Note: the PDK is modified. The flow below ran on IHP SG13G2 with a modified .lib file, in which the cells' delays, pin capacitances and power were randomly rescaled. The results are therefore not those of the original IHP SG13G2. The other PDK files (.lef, .gds, wire RC) are unchanged.

$ cat src/rtl/screen_pkg.sv
// Shared types and frame helper for the UART screen transmit scheduler.
package screen_pkg;

   typedef enum logic [2:0] {
      IDLE,
      FETCH,
      SEND,
      WAIT_ACK,
      WAIT_DONE,
      GAP
   } state_t;

   localparam int   FRAME_BITS = 10;
   localparam logic START_BIT  = 1'b0;
   localparam logic STOP_BIT   = 1'b1;

   // bit0 leaves the transmitter first, so the start bit sits at the LSB
   function automatic logic [FRAME_BITS-1:0] make_frame(input logic [7:0] data);
      return {STOP_BIT, data, START_BIT};
   endfunction

endpackage

$ cat src/rtl/screen_tx_sched_if.sv
// Client byte streams plus the transmitter handshake, bundled between scheduler and its peers.
interface screen_tx_sched_if;
   import screen_pkg::*;

   logic                  c0_valid;
   logic [7:0]            c0_data;
   logic                  c0_last;
   logic                  c0_ready;
   logic                  c1_valid;
   logic [7:0]            c1_data;
   logic                  c1_last;
   logic                  c1_ready;
   logic [FRAME_BITS-1:0] tx_frame;
   logic                  tx_valid;
   logic                  tx_ready;

   modport slave (
      input  c0_valid, c0_data, c0_last,
      output c0_ready,
      input  c1_valid, c1_data, c1_last,
      output c1_ready,
      output tx_frame, tx_valid,
      input  tx_ready
   );

   modport master (
      output c0_valid, c0_data, c0_last,
      input  c0_ready,
      output c1_valid, c1_data, c1_last,
      input  c1_ready,
      input  tx_frame, tx_valid,
      output tx_ready
   );

endinterface

$ cat src/rtl/screen_rr_arb.sv
// Two-way round-robin pick: the pointer only matters when both clients request.
module screen_rr_arb (
   input  logic [1:0] req,
   input  logic       pointer,
   output logic       gnt_idx,
   output logic       any_req
);

   assign any_req = |req;

   always_comb begin
      gnt_idx = req[1];
      if (req == 2'b11) begin
         gnt_idx = pointer;
      end
   end

endmodule

$ cat src/rtl/screen_tx_sched.sv
// Shares one UART screen transmitter between two message clients, holding the grant
// for a whole message and leaving a settle gap afterwards for the LCD.
module screen_tx_sched
   import screen_pkg::*;
#(
   parameter int GAP_CYCLES  = 50000,
   parameter int ACK_TIMEOUT = 4
) (
   input  logic               clk,
   input  logic               reset_n,
   screen_tx_sched_if.slave   bus,
   output logic               grant,
   output logic               busy,
   output logic               proto_err
);

   localparam int GAP_W = (GAP_CYCLES > 0) ? $clog2(GAP_CYCLES + 1) : 1;
   localparam int TMO_W = (ACK_TIMEOUT > 0) ? $clog2(ACK_TIMEOUT + 1) : 1;
   localparam logic [GAP_W-1:0] GAP_LOAD = GAP_W'(GAP_CYCLES);
   localparam logic [TMO_W-1:0] TMO_LOAD = TMO_W'(ACK_TIMEOUT);

   state_t                state_reg, state_next;
   logic                  grant_reg, grant_next;
   logic                  busy_reg, busy_next;
   logic                  err_reg, err_next;
   logic                  rr_reg, rr_next;
   logic [GAP_W-1:0]      gap_reg, gap_next;
   logic [TMO_W-1:0]      tmo_reg, tmo_next;
   logic [7:0]            data_reg, data_next;
   logic                  last_reg, last_next;
   logic                  tx_valid_reg, tx_valid_next;
   logic [FRAME_BITS-1:0] tx_frame_reg, tx_frame_next;

   logic       arb_idx;
   logic       arb_any;
   logic       fetch_valid;
   logic [7:0] fetch_data;
   logic       fetch_last;

   screen_rr_arb u_arb (
      .req     ({bus.c1_valid, bus.c0_valid}),
      .pointer (rr_reg),
      .gnt_idx (arb_idx),
      .any_req (arb_any)
   );

   assign fetch_valid = grant_reg ? bus.c1_valid : bus.c0_valid;
   assign fetch_data  = grant_reg ? bus.c1_data  : bus.c0_data;
   assign fetch_last  = grant_reg ? bus.c1_last  : bus.c0_last;

   assign bus.c0_ready = (state_reg == FETCH) && !grant_reg && bus.c0_valid;
   assign bus.c1_ready = (state_reg == FETCH) &&  grant_reg && bus.c1_valid;
   assign bus.tx_valid = tx_valid_reg;
   assign bus.tx_frame = tx_frame_reg;
   assign grant        = grant_reg;
   assign busy         = busy_reg;
   assign proto_err    = err_reg;

   always_ff @(posedge clk or negedge reset_n) begin
      if (!reset_n) begin
         state_reg    <= IDLE;
         grant_reg    <= 1'b0;
         busy_reg     <= 1'b0;
         err_reg      <= 1'b0;
         rr_reg       <= 1'b0;
         gap_reg      <= '0;
         tmo_reg      <= '0;
         data_reg     <= '0;
         last_reg     <= 1'b0;
         tx_valid_reg <= 1'b0;
         tx_frame_reg <= '1;
      end else begin
         state_reg    <= state_next;
         grant_reg    <= grant_next;
         busy_reg     <= busy_next;
         err_reg      <= err_next;
         rr_reg       <= rr_next;
         gap_reg      <= gap_next;
         tmo_reg      <= tmo_next;
         data_reg     <= data_next;
         last_reg     <= last_next;
         tx_valid_reg <= tx_valid_next;
         tx_frame_reg <= tx_frame_next;
      end
   end

   always_comb begin
      state_next    = state_reg;
      grant_next    = grant_reg;
      busy_next     = busy_reg;
      err_next      = err_reg;
      rr_next       = rr_reg;
      gap_next      = gap_reg;
      tmo_next      = tmo_reg;
      data_next     = data_reg;
      last_next     = last_reg;
      tx_valid_next = 1'b0;
      tx_frame_next = tx_frame_reg;

      case (state_reg)
         IDLE: begin
            if (arb_any) begin
               grant_next = arb_idx;
               busy_next  = 1'b1;
               state_next = FETCH;
            end
         end
         FETCH: begin
            if (fetch_valid) begin
               data_next  = fetch_data;
               last_next  = fetch_last;
               state_next = SEND;
            end
         end
         SEND: begin
            // The transmitter latches on tx_valid alone, so only pulse while it is idle
            if (bus.tx_ready) begin
               tx_valid_next = 1'b1;
               tx_frame_next = make_frame(data_reg);
               tmo_next      = TMO_LOAD;
               state_next    = WAIT_ACK;
            end
         end
         WAIT_ACK: begin
            if (!bus.tx_ready) begin
               state_next = WAIT_DONE;
            end else if (tmo_reg <= TMO_W'(1)) begin
               tmo_next   = '0;
               err_next   = 1'b1;
               state_next = WAIT_DONE;
            end else begin
               tmo_next = tmo_reg - TMO_W'(1);
            end
         end
         WAIT_DONE: begin
            if (bus.tx_ready) begin
               if (last_reg) begin
                  rr_next = ~grant_reg;
                  if (GAP_CYCLES == 0) begin
                     busy_next  = 1'b0;
                     state_next = IDLE;
                  end else begin
                     gap_next   = GAP_LOAD;
                     state_next = GAP;
                  end
               end else begin
                  state_next = FETCH;
               end
            end
         end
         GAP: begin
            if (gap_reg <= GAP_W'(1)) begin
               gap_next   = '0;
               busy_next  = 1'b0;
               state_next = IDLE;
            end else begin
               gap_next = gap_reg - GAP_W'(1);
            end
         end
         default: begin
            state_next = IDLE;
         end
      endcase
   end

endmodule

$ cat src/flat_wrapper.sv
// flat-port wrapper written by rule: the top's interface ports become plain ports
module screen_tx_sched_flat import screen_pkg::*;
#(
   parameter int GAP_CYCLES  = 50000,
   parameter int ACK_TIMEOUT = 4
)
  (clk, reset_n, grant, busy, proto_err, bus_c0_valid, bus_c0_data, bus_c0_last, bus_c0_ready, bus_c1_valid, bus_c1_data, bus_c1_last, bus_c1_ready, bus_tx_frame, bus_tx_valid, bus_tx_ready);
  screen_tx_sched_if bus_i ();
  input  logic clk;
  input  logic reset_n;
  output logic grant;
  output logic busy;
  output logic proto_err;
  input wire logic [$bits(bus_i.c0_valid)-1:0] bus_c0_valid;
  input wire logic [$bits(bus_i.c0_data)-1:0] bus_c0_data;
  input wire logic [$bits(bus_i.c0_last)-1:0] bus_c0_last;
  output wire logic [$bits(bus_i.c0_ready)-1:0] bus_c0_ready;
  input wire logic [$bits(bus_i.c1_valid)-1:0] bus_c1_valid;
  input wire logic [$bits(bus_i.c1_data)-1:0] bus_c1_data;
  input wire logic [$bits(bus_i.c1_last)-1:0] bus_c1_last;
  output wire logic [$bits(bus_i.c1_ready)-1:0] bus_c1_ready;
  output wire logic [$bits(bus_i.tx_frame)-1:0] bus_tx_frame;
  output wire logic [$bits(bus_i.tx_valid)-1:0] bus_tx_valid;
  input wire logic [$bits(bus_i.tx_ready)-1:0] bus_tx_ready;
  assign bus_i.c0_valid = bus_c0_valid;
  assign bus_i.c0_data = bus_c0_data;
  assign bus_i.c0_last = bus_c0_last;
  assign bus_c0_ready = bus_i.c0_ready;
  assign bus_i.c1_valid = bus_c1_valid;
  assign bus_i.c1_data = bus_c1_data;
  assign bus_i.c1_last = bus_c1_last;
  assign bus_c1_ready = bus_i.c1_ready;
  assign bus_tx_frame = bus_i.tx_frame;
  assign bus_tx_valid = bus_i.tx_valid;
  assign bus_i.tx_ready = bus_tx_ready;
  screen_tx_sched #(.GAP_CYCLES(GAP_CYCLES), .ACK_TIMEOUT(ACK_TIMEOUT)) u_core (.clk(clk), .reset_n(reset_n), .bus(bus_i), .grant(grant), .busy(busy), .proto_err(proto_err));
endmodule
$ cat config.mk
export PLATFORM = ihp-sg13g2
export DESIGN_NAME = screen_tx_sched_flat
export DESIGN_NICKNAME = d
export VERILOG_FILES = /design/src/rtl/screen_pkg.sv /design/src/rtl/screen_tx_sched_if.sv /design/src/rtl/screen_rr_arb.sv /design/src/rtl/screen_tx_sched.sv /design/src/flat_wrapper.sv
export SDC_FILE = /design/constraint.sdc
export NUM_CORES = 1
export LEC_CHECK = 0
export ABC_CLOCK_PERIOD_IN_PS = 1000
export BUFFER_PORTS_ARGS = -buffer_cell sg13g2_buf_2
export CAP_MARGIN = 10
export CORE_MARGIN = 35
export CORE_UTILIZATION = 45
export CTS_BUF_LIST = sg13g2_buf_8
export DETAILED_ROUTE_END_ITERATION = 12
export GPL_ROUTABILITY_DRIVEN = 0
export LIB_FILES = /design/modified/sg13g2_stdcell_typ_1p20V_25C.lib
export PLACE_DENSITY = 0.67
export SETUP_SLACK_MARGIN = 0.2
export SLEW_MARGIN = 10
export SYNTH_ARGS = -nofsm -noshare
export SYNTH_HDL_FRONTEND = slang
export SYNTH_HIERARCHICAL = 1
export SYNTH_SLANG_ARGS = --single-unit
export TNS_END_PERCENT = 1
$ cat constraint.sdc
create_clock -name clk -period 1 [get_ports clk]
set_input_delay 0.2 -clock clk [delete_from_list [all_inputs] [get_ports clk]]
set_output_delay 0.2 -clock clk [all_outputs]
set_load 0.05 [all_outputs]
$ cat ihp-sg13g2_excerpts/config.mk
# Some lines of ihp-sg13g2/config.mk
# A value set with ?= is a default, which the design's own settings replace.
export DONT_USE_CELLS += \
sg13g2_lgcp_1 \
sg13g2_sighold \
sg13g2_slgcp_1 \
sg13g2_dfrbp_2
export CORE_MARGIN ?= 17.5
export PLACE_DENSITY ?= 0.65
export MIN_ROUTING_LAYER    ?= Metal2
export MAX_ROUTING_LAYER    ?= Metal5
$ cat ihp-sg13g2_excerpts/tech.lef
# Some lines of ihp-sg13g2/lef/sg13g2_tech.lef
LAYER Metal1
  TYPE ROUTING ;
  DIRECTION HORIZONTAL ;
  PITCH 0.42 ;
  WIDTH 0.16 ;
END Metal1
LAYER Metal2
  TYPE ROUTING ;
  DIRECTION VERTICAL ;
  PITCH 0.48 ;
  WIDTH 0.20 ;
END Metal2
LAYER Metal3
  TYPE ROUTING ;
  DIRECTION HORIZONTAL ;
  PITCH 0.42 ;
  WIDTH 0.20 ;
END Metal3
LAYER Metal4
  TYPE ROUTING ;
  DIRECTION VERTICAL ;
  PITCH 0.48 ;
  WIDTH 0.20 ;
END Metal4
LAYER Metal5
  TYPE ROUTING ;
  DIRECTION HORIZONTAL ;
  PITCH 0.42 ;
  WIDTH 0.20 ;
END Metal5
# Some lines of ihp-sg13g2/lef/sg13g2_stdcell.lef
SITE CoreSite
  CLASS CORE ;
  SIZE 0.48 BY 3.78 ;
END CoreSite
$ cat ihp-sg13g2_excerpts/setRC.tcl
# Some lines of ihp-sg13g2/setRC.tcl
# kohm/um and pF/um, for estimates until the routed wires are extracted.
set_layer_rc -layer Metal2 -resistance 2.53519E-03 -capacitance 1.69121E-04
set_layer_rc -layer Metal3 -resistance 1.54329E-03 -capacitance 1.82832E-04
set_layer_rc -layer Metal4 -resistance 6.31424E-04 -capacitance 1.66454E-04
set_layer_rc -layer Metal5 -resistance 6.84051E-04 -capacitance 8.57431E-05
set_wire_rc -signal -resistance 2.07259E-03 -capacitance 1.73072E-04
set_wire_rc -clock -resistance 2.48603E-03 -capacitance 1.44812E-04
$ cat ihp-sg13g2_excerpts/modified/cells.lib
/* Modified .lib (not the original IHP SG13G2 values) */
/* Excerpt of the modified library that the flow read. It holds, for a selection of cell families,
   the type with the most instances after synthesis of the first run. It also covers part of the
   worst setup path after layout of the first run. Some of that path's arcs have their delay table,
   with only the index points near the path's slews and loads. Where several tables fit an arc's
   edges, the slowest sets its delay; tables that set no delay on this path are left out. The other
   tables are samples, cut to their first index points. Everything else is left out. */
/* /design/modified/sg13g2_stdcell_typ_1p20V_25C.lib (modified) */
library (sg13g2_stdcell_typ_1p20V_25C) {
  delay_model : table_lookup;
  capacitive_load_unit (1,pf);
  leakage_power_unit : "1pW";
  time_unit : "1ns";
  voltage_unit : "1V";
  nom_voltage : 1.2;
  power_lut_template (POWER_7x7ds1) {
    variable_1 : input_transition_time;
    variable_2 : total_output_net_capacitance;
  }
  lu_table_template (TIMING_DELAY_7x7ds1) {
    variable_1 : input_net_transition;
    variable_2 : total_output_net_capacitance;
  }
  power_lut_template (passive_POWER_7x1ds1) {
    variable_1 : input_transition_time;
  }
  cell (sg13g2_a21oi_1) {
    area : 9.072;
    cell_leakage_power : 159.123;
    pin (Y) {
      direction : "output";
      function : "!((A1*A2)+B1)";
      timing () {
        related_pin : "A1";
        timing_sense : negative_unate;
        timing_type : combinational;
        cell_rise (TIMING_DELAY_7x7ds1) {
          index_1 ("0.0186, 0.0966, 0.174");
          index_2 ("0.001, 0.0234");
          values ( \
            "0.032368, 0.123305", \
            "0.050127, 0.145702", \
            "0.0598483, 0.164532" \
          );
        }
      }
      internal_power () {
        related_pin : "B1";
        rise_power (POWER_7x7ds1) {
          index_1 ("0.0186, 0.0966, 0.174");
          index_2 ("0.001, 0.0234, 0.039");
          values ( \
            "0.00163154, 0.00195706, 0.00192703", \
            "0.00158829, 0.00177601, 0.00181095", \
            "0.00170033, 0.00172032, 0.0017636" \
          );
        }
      }
    }
    pin (A1) {
      direction : "input";
      capacitance : 0.002381;
    }
    pin (A2) {
      direction : "input";
      capacitance : 0.0024091;
    }
    pin (B1) {
      direction : "input";
      capacitance : 0.00227385;
    }
  }
  cell (sg13g2_and2_1) {
    area : 9.072;
    cell_leakage_power : 174.765;
    pin (X) {
      direction : "output";
      function : "(A*B)";
      timing () {
        related_pin : "A";
        timing_sense : positive_unate;
        timing_type : combinational;
        cell_rise (TIMING_DELAY_7x7ds1) {
          index_1 ("0.0186, 0.0966, 0.174");
          index_2 ("0.001, 0.0234, 0.039");
          values ( \
            "0.0583418, 0.118872, 0.157331", \
            "0.0866687, 0.148056, 0.186447", \
            "0.105258, 0.167372, 0.205962" \
          );
        }
      }
    }
    pin (A) {
      direction : "input";
      capacitance : 0.00167809;
    }
    pin (B) {
      direction : "input";
      capacitance : 0.00167384;
    }
  }
  cell (sg13g2_buf_2) {
    area : 9.072;
    cell_leakage_power : 152.498;
    pin (X) {
      direction : "output";
      function : "A";
      timing () {
        related_pin : "A";
        timing_sense : positive_unate;
        timing_type : combinational;
        cell_rise (TIMING_DELAY_7x7ds1) {
          index_1 ("0.174, 0.3294");
          index_2 ("0.001, 0.0468, 0.078");
          values ( \
            "0.116556, 0.188525, 0.231871", \
            "0.151264, 0.22742, 0.27006" \
          );
        }
      }
    }
    pin (A) {
      direction : "input";
      capacitance : 0.00240972;
    }
  }
  cell (sg13g2_dfrbpq_1) {
    area : 48.9888;
    cell_leakage_power : 342.046;
    pin (Q) {
      direction : "output";
      function : "IQ";
    }
    pin (CLK) {
      direction : "input";
      capacitance : 0.00249271;
      internal_power () {
        rise_power (passive_POWER_7x1ds1) {
          index_1 ("0.0186, 0.0966, 0.174");
          values ( \
            "0.0121515, 0.0117266, 0.0117556" \
          );
        }
      }
    }
    pin (D) {
      direction : "input";
      capacitance : 0.00127766;
    }
    pin (RESET_B) {
      direction : "input";
      capacitance : 0.00457799;
    }
    ff (IQ,IQN) {
      clear : "RESET_B'";
      clocked_on : "CLK";
      next_state : "D";
    }
  }
  cell (sg13g2_dfrbpq_2) {
    area : 50.8032;
    pin (Q) {
      direction : "output";
      function : "IQ";
      timing () {
        related_pin : "CLK";
        timing_sense : non_unate;
        timing_type : rising_edge;
        cell_fall (TIMING_DELAY_7x7ds1) {
          index_1 ("0.0186, 0.0966");
          index_2 ("0.001, 0.0468");
          values ( \
            "0.0884019, 0.12146", \
            "0.108318, 0.141337" \
          );
        }
      }
    }
    pin (CLK) {
      direction : "input";
      capacitance : 0.00250115;
    }
    pin (D) {
      direction : "input";
      capacitance : 0.00128095;
    }
    pin (RESET_B) {
      direction : "input";
      capacitance : 0.00461765;
    }
    ff (IQ,IQN) {
      clear : "RESET_B'";
      clocked_on : "CLK";
      next_state : "D";
    }
  }
  cell (sg13g2_inv_1) {
    area : 5.4432;
    cell_leakage_power : 49.1425;
    pin (Y) {
      direction : "output";
      function : "!(A)";
      timing () {
        related_pin : "A";
        timing_sense : negative_unate;
        timing_type : combinational;
        cell_rise (TIMING_DELAY_7x7ds1) {
          index_1 ("0.0186, 0.0966, 0.174");
          index_2 ("0.001, 0.0234, 0.039");
          values ( \
            "0.0203591, 0.0840479, 0.126856", \
            "0.0394351, 0.126105, 0.170619", \
            "0.0489647, 0.15942, 0.209125" \
          );
        }
      }
    }
    pin (A) {
      direction : "input";
      capacitance : 0.00194987;
    }
  }
  cell (sg13g2_mux2_1) {
    area : 18.144;
    cell_leakage_power : 256.193;
    pin (X) {
      direction : "output";
      function : "(!S*A0)+(S*A1)";
      timing () {
        related_pin : "A0";
        timing_sense : positive_unate;
        timing_type : combinational;
        cell_rise (TIMING_DELAY_7x7ds1) {
          index_1 ("0.0186, 0.0966");
          index_2 ("0.001, 0.0234");
          values ( \
            "0.0505456, 0.0957274", \
            "0.0732667, 0.118661" \
          );
        }
      }
    }
    pin (A0) {
      direction : "input";
      capacitance : 0.00214102;
    }
    pin (A1) {
      direction : "input";
      capacitance : 0.00222115;
    }
    pin (S) {
      direction : "input";
      capacitance : 0.00388874;
    }
  }
  cell (sg13g2_nand2_1) {
    area : 7.2576;
    cell_leakage_power : 62.5591;
    pin (Y) {
      direction : "output";
      function : "!(A*B)";
      timing () {
        related_pin : "A";
        timing_sense : negative_unate;
        timing_type : combinational;
        cell_rise (TIMING_DELAY_7x7ds1) {
          index_1 ("0.0186, 0.0966");
          index_2 ("0.001, 0.0234");
          values ( \
            "0.013858, 0.0529848", \
            "0.0266604, 0.0790029" \
          );
        }
      }
    }
    pin (A) {
      direction : "input";
      capacitance : 0.0026262;
    }
    pin (B) {
      direction : "input";
      capacitance : 0.00271009;
    }
  }
  cell (sg13g2_nor2b_1) {
    area : 9.072;
    cell_leakage_power : 181.059;
    pin (Y) {
      direction : "output";
      function : "!(A+!B_N)";
    }
    pin (A) {
      direction : "input";
      capacitance : 0.00257266;
    }
    pin (B_N) {
      direction : "input";
      capacitance : 0.00199402;
    }
  }
  cell (sg13g2_nor3_1) {
    area : 9.072;
    pin (Y) {
      direction : "output";
      function : "!(A+B+C)";
      timing () {
        related_pin : "B";
        timing_sense : negative_unate;
        timing_type : combinational;
        cell_fall (TIMING_DELAY_7x7ds1) {
          index_1 ("0.0186, 0.0966");
          index_2 ("0.001, 0.0234");
          values ( \
            "0.0229826, 0.064521", \
            "0.0466455, 0.103669" \
          );
        }
      }
    }
    pin (A) {
      direction : "input";
      capacitance : 0.00264966;
    }
    pin (B) {
      direction : "input";
      capacitance : 0.00265959;
    }
    pin (C) {
      direction : "input";
      capacitance : 0.00255091;
    }
  }
  cell (sg13g2_nor4_2) {
    area : 21.7728;
    pin (Y) {
      direction : "output";
      function : "!(A+B+C+D)";
      timing () {
        related_pin : "B";
        timing_sense : negative_unate;
        timing_type : combinational;
        cell_rise (TIMING_DELAY_7x7ds1) {
          index_1 ("0.0186, 0.0966, 0.174");
          index_2 ("0.001, 0.0468");
          values ( \
            "0.0893777, 0.320216", \
            "0.110688, 0.342643", \
            "0.124559, 0.360479" \
          );
        }
      }
    }
    pin (A) {
      direction : "input";
      capacitance : 0.00506781;
    }
    pin (B) {
      direction : "input";
      capacitance : 0.0050311;
    }
    pin (C) {
      direction : "input";
      capacitance : 0.00499141;
    }
    pin (D) {
      direction : "input";
      capacitance : 0.00486989;
    }
  }
  cell (sg13g2_o21ai_1) {
    area : 9.072;
    cell_leakage_power : 82.316;
    pin (Y) {
      direction : "output";
      function : "!((A1+A2)*B1)";
      timing () {
        related_pin : "A2";
        timing_sense : negative_unate;
        timing_type : combinational;
        cell_rise (TIMING_DELAY_7x7ds1) {
          index_1 ("0.0186, 0.0966, 0.174");
          index_2 ("0.001, 0.0234, 0.039");
          values ( \
            "0.0462022, 0.170928, 0.255751", \
            "0.0694389, 0.199074, 0.284176", \
            "0.0857482, 0.226568, 0.312016" \
          );
        }
      }
      timing () {
        related_pin : "B1";
        timing_sense : negative_unate;
        timing_type : combinational;
        when : "(!A1 * A2)";
        cell_fall (TIMING_DELAY_7x7ds1) {
          index_1 ("0.0186, 0.0966");
          index_2 ("0.001, 0.0234");
          values ( \
            "0.0241207, 0.0990826", \
            "0.0405418, 0.130275" \
          );
        }
      }
      internal_power () {
        related_pin : "B1";
        rise_power (POWER_7x7ds1) {
          index_1 ("0.0186, 0.0966");
          index_2 ("0.001, 0.0234, 0.039");
          values ( \
            "0.00176066, 0.00229458, 0.00228666", \
            "0.00160122, 0.0020492, 0.00208971" \
          );
        }
      }
    }
    pin (A1) {
      direction : "input";
      capacitance : 0.00236009;
    }
    pin (A2) {
      direction : "input";
      capacitance : 0.00233842;
    }
    pin (B1) {
      direction : "input";
      capacitance : 0.00224674;
    }
  }
  cell (sg13g2_or2_1) {
    area : 9.072;
    cell_leakage_power : 145.917;
    pin (X) {
      direction : "output";
      function : "(A+B)";
    }
    pin (A) {
      direction : "input";
      capacitance : 0.00212313;
    }
    pin (B) {
      direction : "input";
      capacitance : 0.00197552;
    }
  }
  cell (sg13g2_or4_1) {
    area : 14.5152;
    pin (X) {
      direction : "output";
      function : "(A+B+C+D)";
      timing () {
        related_pin : "B";
        timing_sense : positive_unate;
        timing_type : combinational;
        cell_fall (TIMING_DELAY_7x7ds1) {
          index_1 ("0.0186, 0.0966, 0.174");
          index_2 ("0.001, 0.0234");
          values ( \
            "0.119675, 0.17705", \
            "0.137182, 0.194661", \
            "0.150254, 0.208136" \
          );
        }
      }
    }
    pin (A) {
      direction : "input";
      capacitance : 0.00222555;
    }
    pin (B) {
      direction : "input";
      capacitance : 0.00214755;
    }
    pin (C) {
      direction : "input";
      capacitance : 0.00211938;
    }
    pin (D) {
      direction : "input";
      capacitance : 0.00204877;
    }
  }
  cell (sg13g2_tiehi) {
    area : 7.2576;
    cell_leakage_power : 48.7755;
    pin (L_HI) {
      direction : "output";
      function : "1";
    }
  }
  cell (sg13g2_xor2_1) {
    area : 14.5152;
    cell_leakage_power : 221.78;
    pin (X) {
      direction : "output";
      function : "(A^B)";
      timing () {
        related_pin : "A";
        timing_sense : non_unate;
        timing_type : combinational;
        cell_rise (TIMING_DELAY_7x7ds1) {
          index_1 ("0.0186, 0.0966, 0.174");
          index_2 ("0.001, 0.0234, 0.039");
          values ( \
            "0.0422829, 0.13728, 0.202344", \
            "0.0628845, 0.161112, 0.226387", \
            "0.075492, 0.181174, 0.246995" \
          );
        }
      }
    }
    pin (A) {
      direction : "input";
      capacitance : 0.00494093;
    }
    pin (B) {
      direction : "input";
      capacitance : 0.00441662;
    }
  }
}
(results with the modified .lib)
Cells and area after synthesis of the first run, for the excerpt's cell types
Cells by type
  dfrbpq_1: number 45, area of all instances 2204.5 um2
  o21ai_1: number 37, area of all instances 335.7 um2
  a21oi_1: number 22, area of all instances 199.6 um2
  nand2_1: number 22, area of all instances 159.7 um2
  nor2b_1: number 19, area of all instances 172.4 um2
  inv_1: number 16, area of all instances 87.1 um2
  nor3_1: number 12, area of all instances 108.9 um2
  buf_2: number 8, area of all instances 72.6 um2
  or2_1: number 7, area of all instances 63.5 um2
  or4_1: number 4, area of all instances 58.1 um2
  mux2_1: number 3, area of all instances 54.4 um2
  and2_1: number 3, area of all instances 27.2 um2
  nor4_2: number 1, area of all instances 21.8 um2
  xor2_1: number 1, area of all instances 14.5 um2
  tiehi: number 1, area of all instances 7.3 um2
  other types (10): number 61, area of all instances 556.8 um2
  all cells: number 262, area of all instances 4143.9 um2

Cell delays on the worst setup path of the routed design of the first run
Extracted parasitics: loads include the wires, and delays are computed at the effective capacitance, not at the whole load.
Start of the path
  path kind: reg2reg
  clock arrival at the launching flip-flop: 0.1625 ns
Arc by arc
  dfrbpq_2: pins CLK -> Q, edges rise -> fall, wire delay to the input 0.0000 ns, slew at the input 0.0250 ns, fanout 3, load capacitance 0.0113 pF, cell delay 0.0974 ns, arrival at the output 0.2599 ns
  or4_1: pins B -> X, edges fall -> fall, wire delay to the input 0.0002 ns, slew at the input 0.0163 ns, fanout 3, load capacitance 0.0156 pF, cell delay 0.1564 ns, arrival at the output 0.4165 ns
  nor4_2: pins B -> Y, edges fall -> rise, wire delay to the input 0.0002 ns, slew at the input 0.0549 ns, fanout 4, load capacitance 0.0217 pF, cell delay 0.2037 ns, arrival at the output 0.6204 ns
  buf_2: pins A -> X, edges rise -> rise, wire delay to the input 0.0000 ns, slew at the input 0.1958 ns, fanout 3, load capacitance 0.0150 pF, cell delay 0.1435 ns, arrival at the output 0.7640 ns
  nor3_1: pins B -> Y, edges rise -> fall, wire delay to the input 0.0001 ns, slew at the input 0.0465 ns, fanout 1, load capacitance 0.0074 pF, cell delay 0.0448 ns, arrival at the output 0.8089 ns
  o21ai_1: pins A2 -> Y, edges fall -> rise, wire delay to the input 0.0001 ns, slew at the input 0.0498 ns, fanout 1, load capacitance 0.0040 pF, cell delay 0.0722 ns, arrival at the output 0.8812 ns
  o21ai_1: pins B1 -> Y, edges rise -> fall, wire delay to the input 0.0000 ns, slew at the input 0.0676 ns, fanout 1, load capacitance 0.0019 pF, cell delay 0.0377 ns, arrival at the output 0.9189 ns
At the end point
  data arrival time: 0.9189 ns
  data required time: 1.1024 ns
  slack: 0.1834 ns

(results with the modified .lib)
==> results of run 1 <==
[where the power goes]
group	internal (mW)	switching [mW]
Clock	0.564	0.411
Sequential	2.61	0.00678
Combinational	0.0440	0.0584
Total	3.22	0.476
[Yosys cell counts]
cell type,number,area share [%]
nor4_2,1,0.53
buf_1,7,1.2
a21oi_1,22,4.8
dfrbpq_1,45,53
or2_1,7,1.5
or4_1,4,1.4
a22oi_1,6,1.6
tiehi,1,0.18
xor2_1,1,0.35
nor3_1,12,2.6
o21ai_1,37,8.1
inv_1,16,2.1
or3_1,3,0.92
nand3_1,4,0.88
buf_4,1,0.35
mux2_1,3,1.3
nor2b_1,19,4.2
buf_2,8,1.8
nor4_1,4,1.1
and2_1,3,0.66
nand3b_1,4,1.2
nand2_1,22,3.9
nor2_1,19,3.3
nand2b_1,12,2.6
nor2_2,1,0.26
[area by class of cell]
type                       count  area [um2]  area share (%)
timing repair buffer          68         664            13.5
multi-input combinational    184        1740            35.2
clock buffer                   9         212            4.30
inverter                      16        87.1            1.77
tie                            1        7.26           0.147
clock inverter                 3        16.3           0.331
sequential                    45        2210            44.8
[per-stage QoR]
step	instance area, um2	hold slack, ns	power (mW)	cells
final	4930	0.140	3.69	326
after global routing	4930	0.148	3.80	326
after CTS	4890	0.141	3.72	325
after detailed placement	4550	0.137	2.74	306
after global placement	4550	0.135	2.73	306
after floorplan	4140	0.131	2.67	262
[layer usage]
| metal | up-vias | global-route usage, % | wire, um |
|---|---|---|---|
| Metal5 | - | 0 | 0 |
| Metal4 | 0 | 0 | 57 |
| Metal3 | 13 | 6.86 | 3690 |
| Metal2 | 826 | 8.09 | 3770 |
| Metal1 | 1046 | - | - |
[repair_timing]
| item | CTS | global route |
|---|---|---|
| setup buffers | 7 | 1 |
| resized for setup | 12 | 7 |
| hold endpoints to repair | 0 | 0 |
| pin swaps | 3 | 4 |
| hold buffers | 0 | 0 |
| endpoints found under the setup margin | 9 | 21 |
[how the worst min path moves through the flow]
stage | from | to | cells after the start
after floorplan | u_core/data_reg[0] | u_core/bus.tx_frame[1] | 1
after global placement | u_core/data_reg[3] | u_core/bus.tx_frame[4] | 1
after detailed placement | u_core/data_reg[7] | u_core/bus.tx_frame[8] | 1
after CTS | u_core/data_reg[7] | u_core/bus.tx_frame[8] | 1
after global routing | u_core/data_reg[6] | u_core/bus.tx_frame[7] | 1
final | u_core/data_reg[7] | u_core/bus.tx_frame[8] | 1
[critical path, cell delays in order (launching register included)]
cell and delay (ns):
dfrbpq_2 0.10, or4_1 0.16, nor4_2 0.20, buf_2 0.14, nor3_1 0.04, o21ai_1 0.07
o21ai_1 0.04
[kinds of logic after synthesis]
family          after synthesis  share of synthesized area [%]
flops                        45                           53.2
simple gates                115                           25.0
compound gates               65                           14.5
mux                           3                           1.31
xor+xnor                      1                          0.350
buf+inv                      32                           5.43
other cells                   1                          0.175
==> out/results.tsv, run 1 <==
metric	value	unit
run_status	finished clean	
final_common_cell	dfrbpq_1	
grt_max_degree	9	
final_layout_size_suffix_gt1_share	20.2	%
avgViaCountPerCell	5.78	
cp_data_arrival_time	0.92	ns
clkSlewWorstSetupHoldPaths	0.03	ns
finalSetupTns	0	ns
final_nets	348	
fin_util	56.9	%
startpoint	u_core/gap_reg[11]	
r2r-end	u_core/gap_reg[12]	
cp-start-kind	register	
ys_types	25	
r2r_setup_slack	0.18	ns
slew_viol_final	0	
synth.avg_cell_area	15.8	um2
fmax	1.22	GHz
fin_crit_sh	81.7	%
cts_buffer_depth	2	
hold_viol_final	0	
diodes	0	
fp.dieH	166	um
rows	24	
r2r_cells	6	
endpoint_kind	register	
grt_pass1_wl	11900	um
globalRouteTotalUtil	3.71	%
finalSetupViolCount	0	
vias	1885	
grt_pass1_vias	1955	
cts_buffers	9	
tightestPinTransition	0.262	ns
maxCapViolCount	0	
htreeDepth	3	
antenna_found_initial	0	
die_area	27500	um2
rsz0062_at_grt	true	
taps	0	
synthCells	262	
path_class	register to register	
place_ws	0.114	ns
hpwlAfterDp	5850	um
grt_remaining_overflow	0	
ir_drop	4820	uV
max_slew_margin	89.5	%
synth_nets	285	
cts_root_buf	buf_8	
endpoint	u_core/gap_reg[12]	
core_area	8670	um2
min_period	0.817	ns
crit_fanout	4	
yosysWarnings	5	
postRouteAntennaNets	0	
post_drt_wl_per_cell	23.1	um
seq_area_frac_synth	53.2	%
layout_setup_ws	0.183	ns
power.density	748	nW/um2
syn_area	4140	um2
leakage	220	nW
drt_iter0_markers	71	
drtPass1Iterations	4	
start_util	47.8	%
drv_fanout	0	
reg2reg_from	u_core/gap_reg[11]	
finClkSkew	0.00378	ns
hold_path.class	register to register	
cts_tree	built	
num_io_pins	39	
port_buffers	37	
area_growth	19.0	%
crit_required	1.10	ns
drt_wl_total	7520	um
post-route-drc-count	0	
clock_sinks	45	
fillers	487	
ys_seq_elements	45	
layout_common_cells	dfrbpq_1 (42), buf_2 (40), o21ai_1 (37)	
largest_reg_flops	16	
die_width	166	um
insertion_delay	0.17	ns
No activity file was read; power rests on OpenSTA's default activity.
==> inputs of run 2 (changes only) <==
- ABC_CLOCK_PERIOD_IN_PS: 1000 -> 800
- clock period: 1 -> 0.8 ns (I/O delays scaled with it)
(results with the modified .lib)
==> out/results.tsv, run 2 (synthesized netlist as in run 1, its figures left out) <==
metric	value	unit	change
crit_fanout	3		-1
cts_buffers	9		unchanged
leakage	208	nW	-5.5%
drt_wl_total	8130	um	+8.0%
fin_area	5440	um2	+10%
place_area	4640	um2	+2.0%
use_metal3	6.96	%	+0.099 points
endpoint_kind	primary output		
finClkSkew	0.00285	ns	-0.000932 ns
crit_required	0.64	ns	-0.46 ns
cp_data_arrival_time	0.62	ns	-0.30 ns
min_period	0.778	ns	
fin_crit_sh	97.2	%	
rsz0062_at_grt	true		
drv_fanout	0		unchanged
post_drt_wl_per_cell	24.4	um	+5.7%
tightestPinTransition	0.234	ns	-0.0289 ns
maxCapViolCount	0		unchanged
die_area	27500	um2	unchanged
use_metal4	0	%	unchanged
path_class	register to primary output		
drtPass1Iterations	4		unchanged
clkSlewWorstSetupHoldPaths	0.03	ns	about the same
hold_path.class	register to register		
dp_cells	311		+1.6%
wl_metal4	82	um	+44%
core_area	8670	um2	unchanged
taps	0		unchanged
postRouteAntennaNets	0		unchanged
finalSetupTns	0	ns	unchanged
grt_pass1_wl	12200	um	+2.4%
final_common_cell	dfrbpq_1		
port_buffers	37		unchanged
drt_iter0_markers	111		+56%
fmax	1.29	GHz	
hpwlAfterDp	5840	um	about the same
fin_util	62.8	%	+5.8 points
largest_reg_flops	16		unchanged
grt_pass1_vias	2031		+3.9%
final_nets	355		+2.0%
num_io_pins	39		unchanged
cts_root_buf	buf_8		
fp.dieH	166	um	unchanged
finalSetupViolCount	0		unchanged
globalRouteTotalUtil	3.81	%	+0.094 points
cts_tree	built		
final_layout_size_suffix_gt1_share	31.5	%	+11 points
grt_remaining_overflow	0		unchanged
diodes	0		unchanged
insertion_delay	0.17	ns	about the same
antenna_found_initial	0		unchanged
run_status	finished clean		
metal2_usage	8.38	%	+0.30 points
vias	1967		+4.4%
avgViaCountPerCell	5.91		+2.2%
area_growth	31.3	%	
cp-start-kind	register		
slew_viol_final	0		unchanged
gr-max-usage-layer	Metal2		
ir_drop	7260	uV	+51%
wl_metal3	3860	um	+4.6%
metal2Wirelength	4180	um	+11%
max_slew_margin	90.7	%	+1.2 points
rows	24		unchanged
post-route-drc-count	0		unchanged
power.density	855	nW/um2	+14%
die_width	166	um	unchanged
grt_max_degree	9		unchanged
hold_viol_final	0		unchanged
layout_common_cells	dfrbpq_1 (38), o21ai_1 (37), buf_2 (33), buf_8 (31), nand2_1 (22)		
cts_buffer_depth	2		unchanged
start_util	47.8	%	unchanged
clock_sinks	45		unchanged
htreeDepth	3		unchanged
final_cells	333		+2.1%
-- run 2: final timing paths --
| kind | from | to | slack [ns] | cells past startpoint |
|---|---|---|---|---|
| worst max-delay path | u_core/state_reg[0] | bus_c1_ready | 0.02 | 4 |
| worst min-delay path | u_core/data_reg[5] | u_core/bus.tx_frame[6] | 0.14 | 1 |
| worst max register to register | u_core/state_reg[0] | u_core/state_reg[1] | 0.03 | 9 |
| worst min register to register | u_core/data_reg[5] | u_core/bus.tx_frame[6] | 0.14 | 1 |
| max in group asynchronous | reset_n | u_core/state_reg[0] | 0.36 | 2 |
| min in group asynchronous | reset_n | u_core/bus.tx_frame[1] | 0.19 | 1 |
-- run 2: where the power goes --
group	total [mW]	internal, mW	switching, mW
clock	1.22	0.705	0.518
sequential	3.27	3.26	0.0111
combinational	0.154	0.0757	0.0784
-- run 2: layout make-up --
cell class | count | area, um2
Clock buffer | 9 | 212
Clock inverter | 3 | 16.3
Fill cell | 437 | 3230
Inverter | 16 | 90.7
Multi-Input combinational cell | 184 | 1810
Sequential cell | 45 | 2220
Tie cell | 1 | 7.26
Timing Repair Buffer | 75 | 1080
-- run 2: repair_timing --
action	4_1_cts	5_1_grt
endpoints found under the setup margin	37	54
pin swaps	5	32
setup buffers	10	0
hold buffers	0	0
gates resized for setup	8	73
-- run 2: worst max-delay path, cell delays in order (launching register included) --
cell and delay, ns:
dfrbpq_2 0.11, nor2b_2 0.10, nand2b_1 0.08, nor2_2 0.07, buf_8 0.09
-- run 2: metal layers --
metal	part of all wire (%)	up-vias
Metal5	0	-
Metal4	1.0	0
Metal3	48	20
Metal2	51	882
Metal1	-	1065
-- run 2: metrics by stage --
stage               hold slack, ns  total power [mW]  setup WS [ns]
floorplan                    0.131              3.34          0.110
global placement             0.135              3.43         0.0348
detailed placement           0.137              3.43         0.0203
CTS                          0.140              4.65         0.0574
global route                 0.145              4.78        -0.0186
finish                       0.143              4.65         0.0224
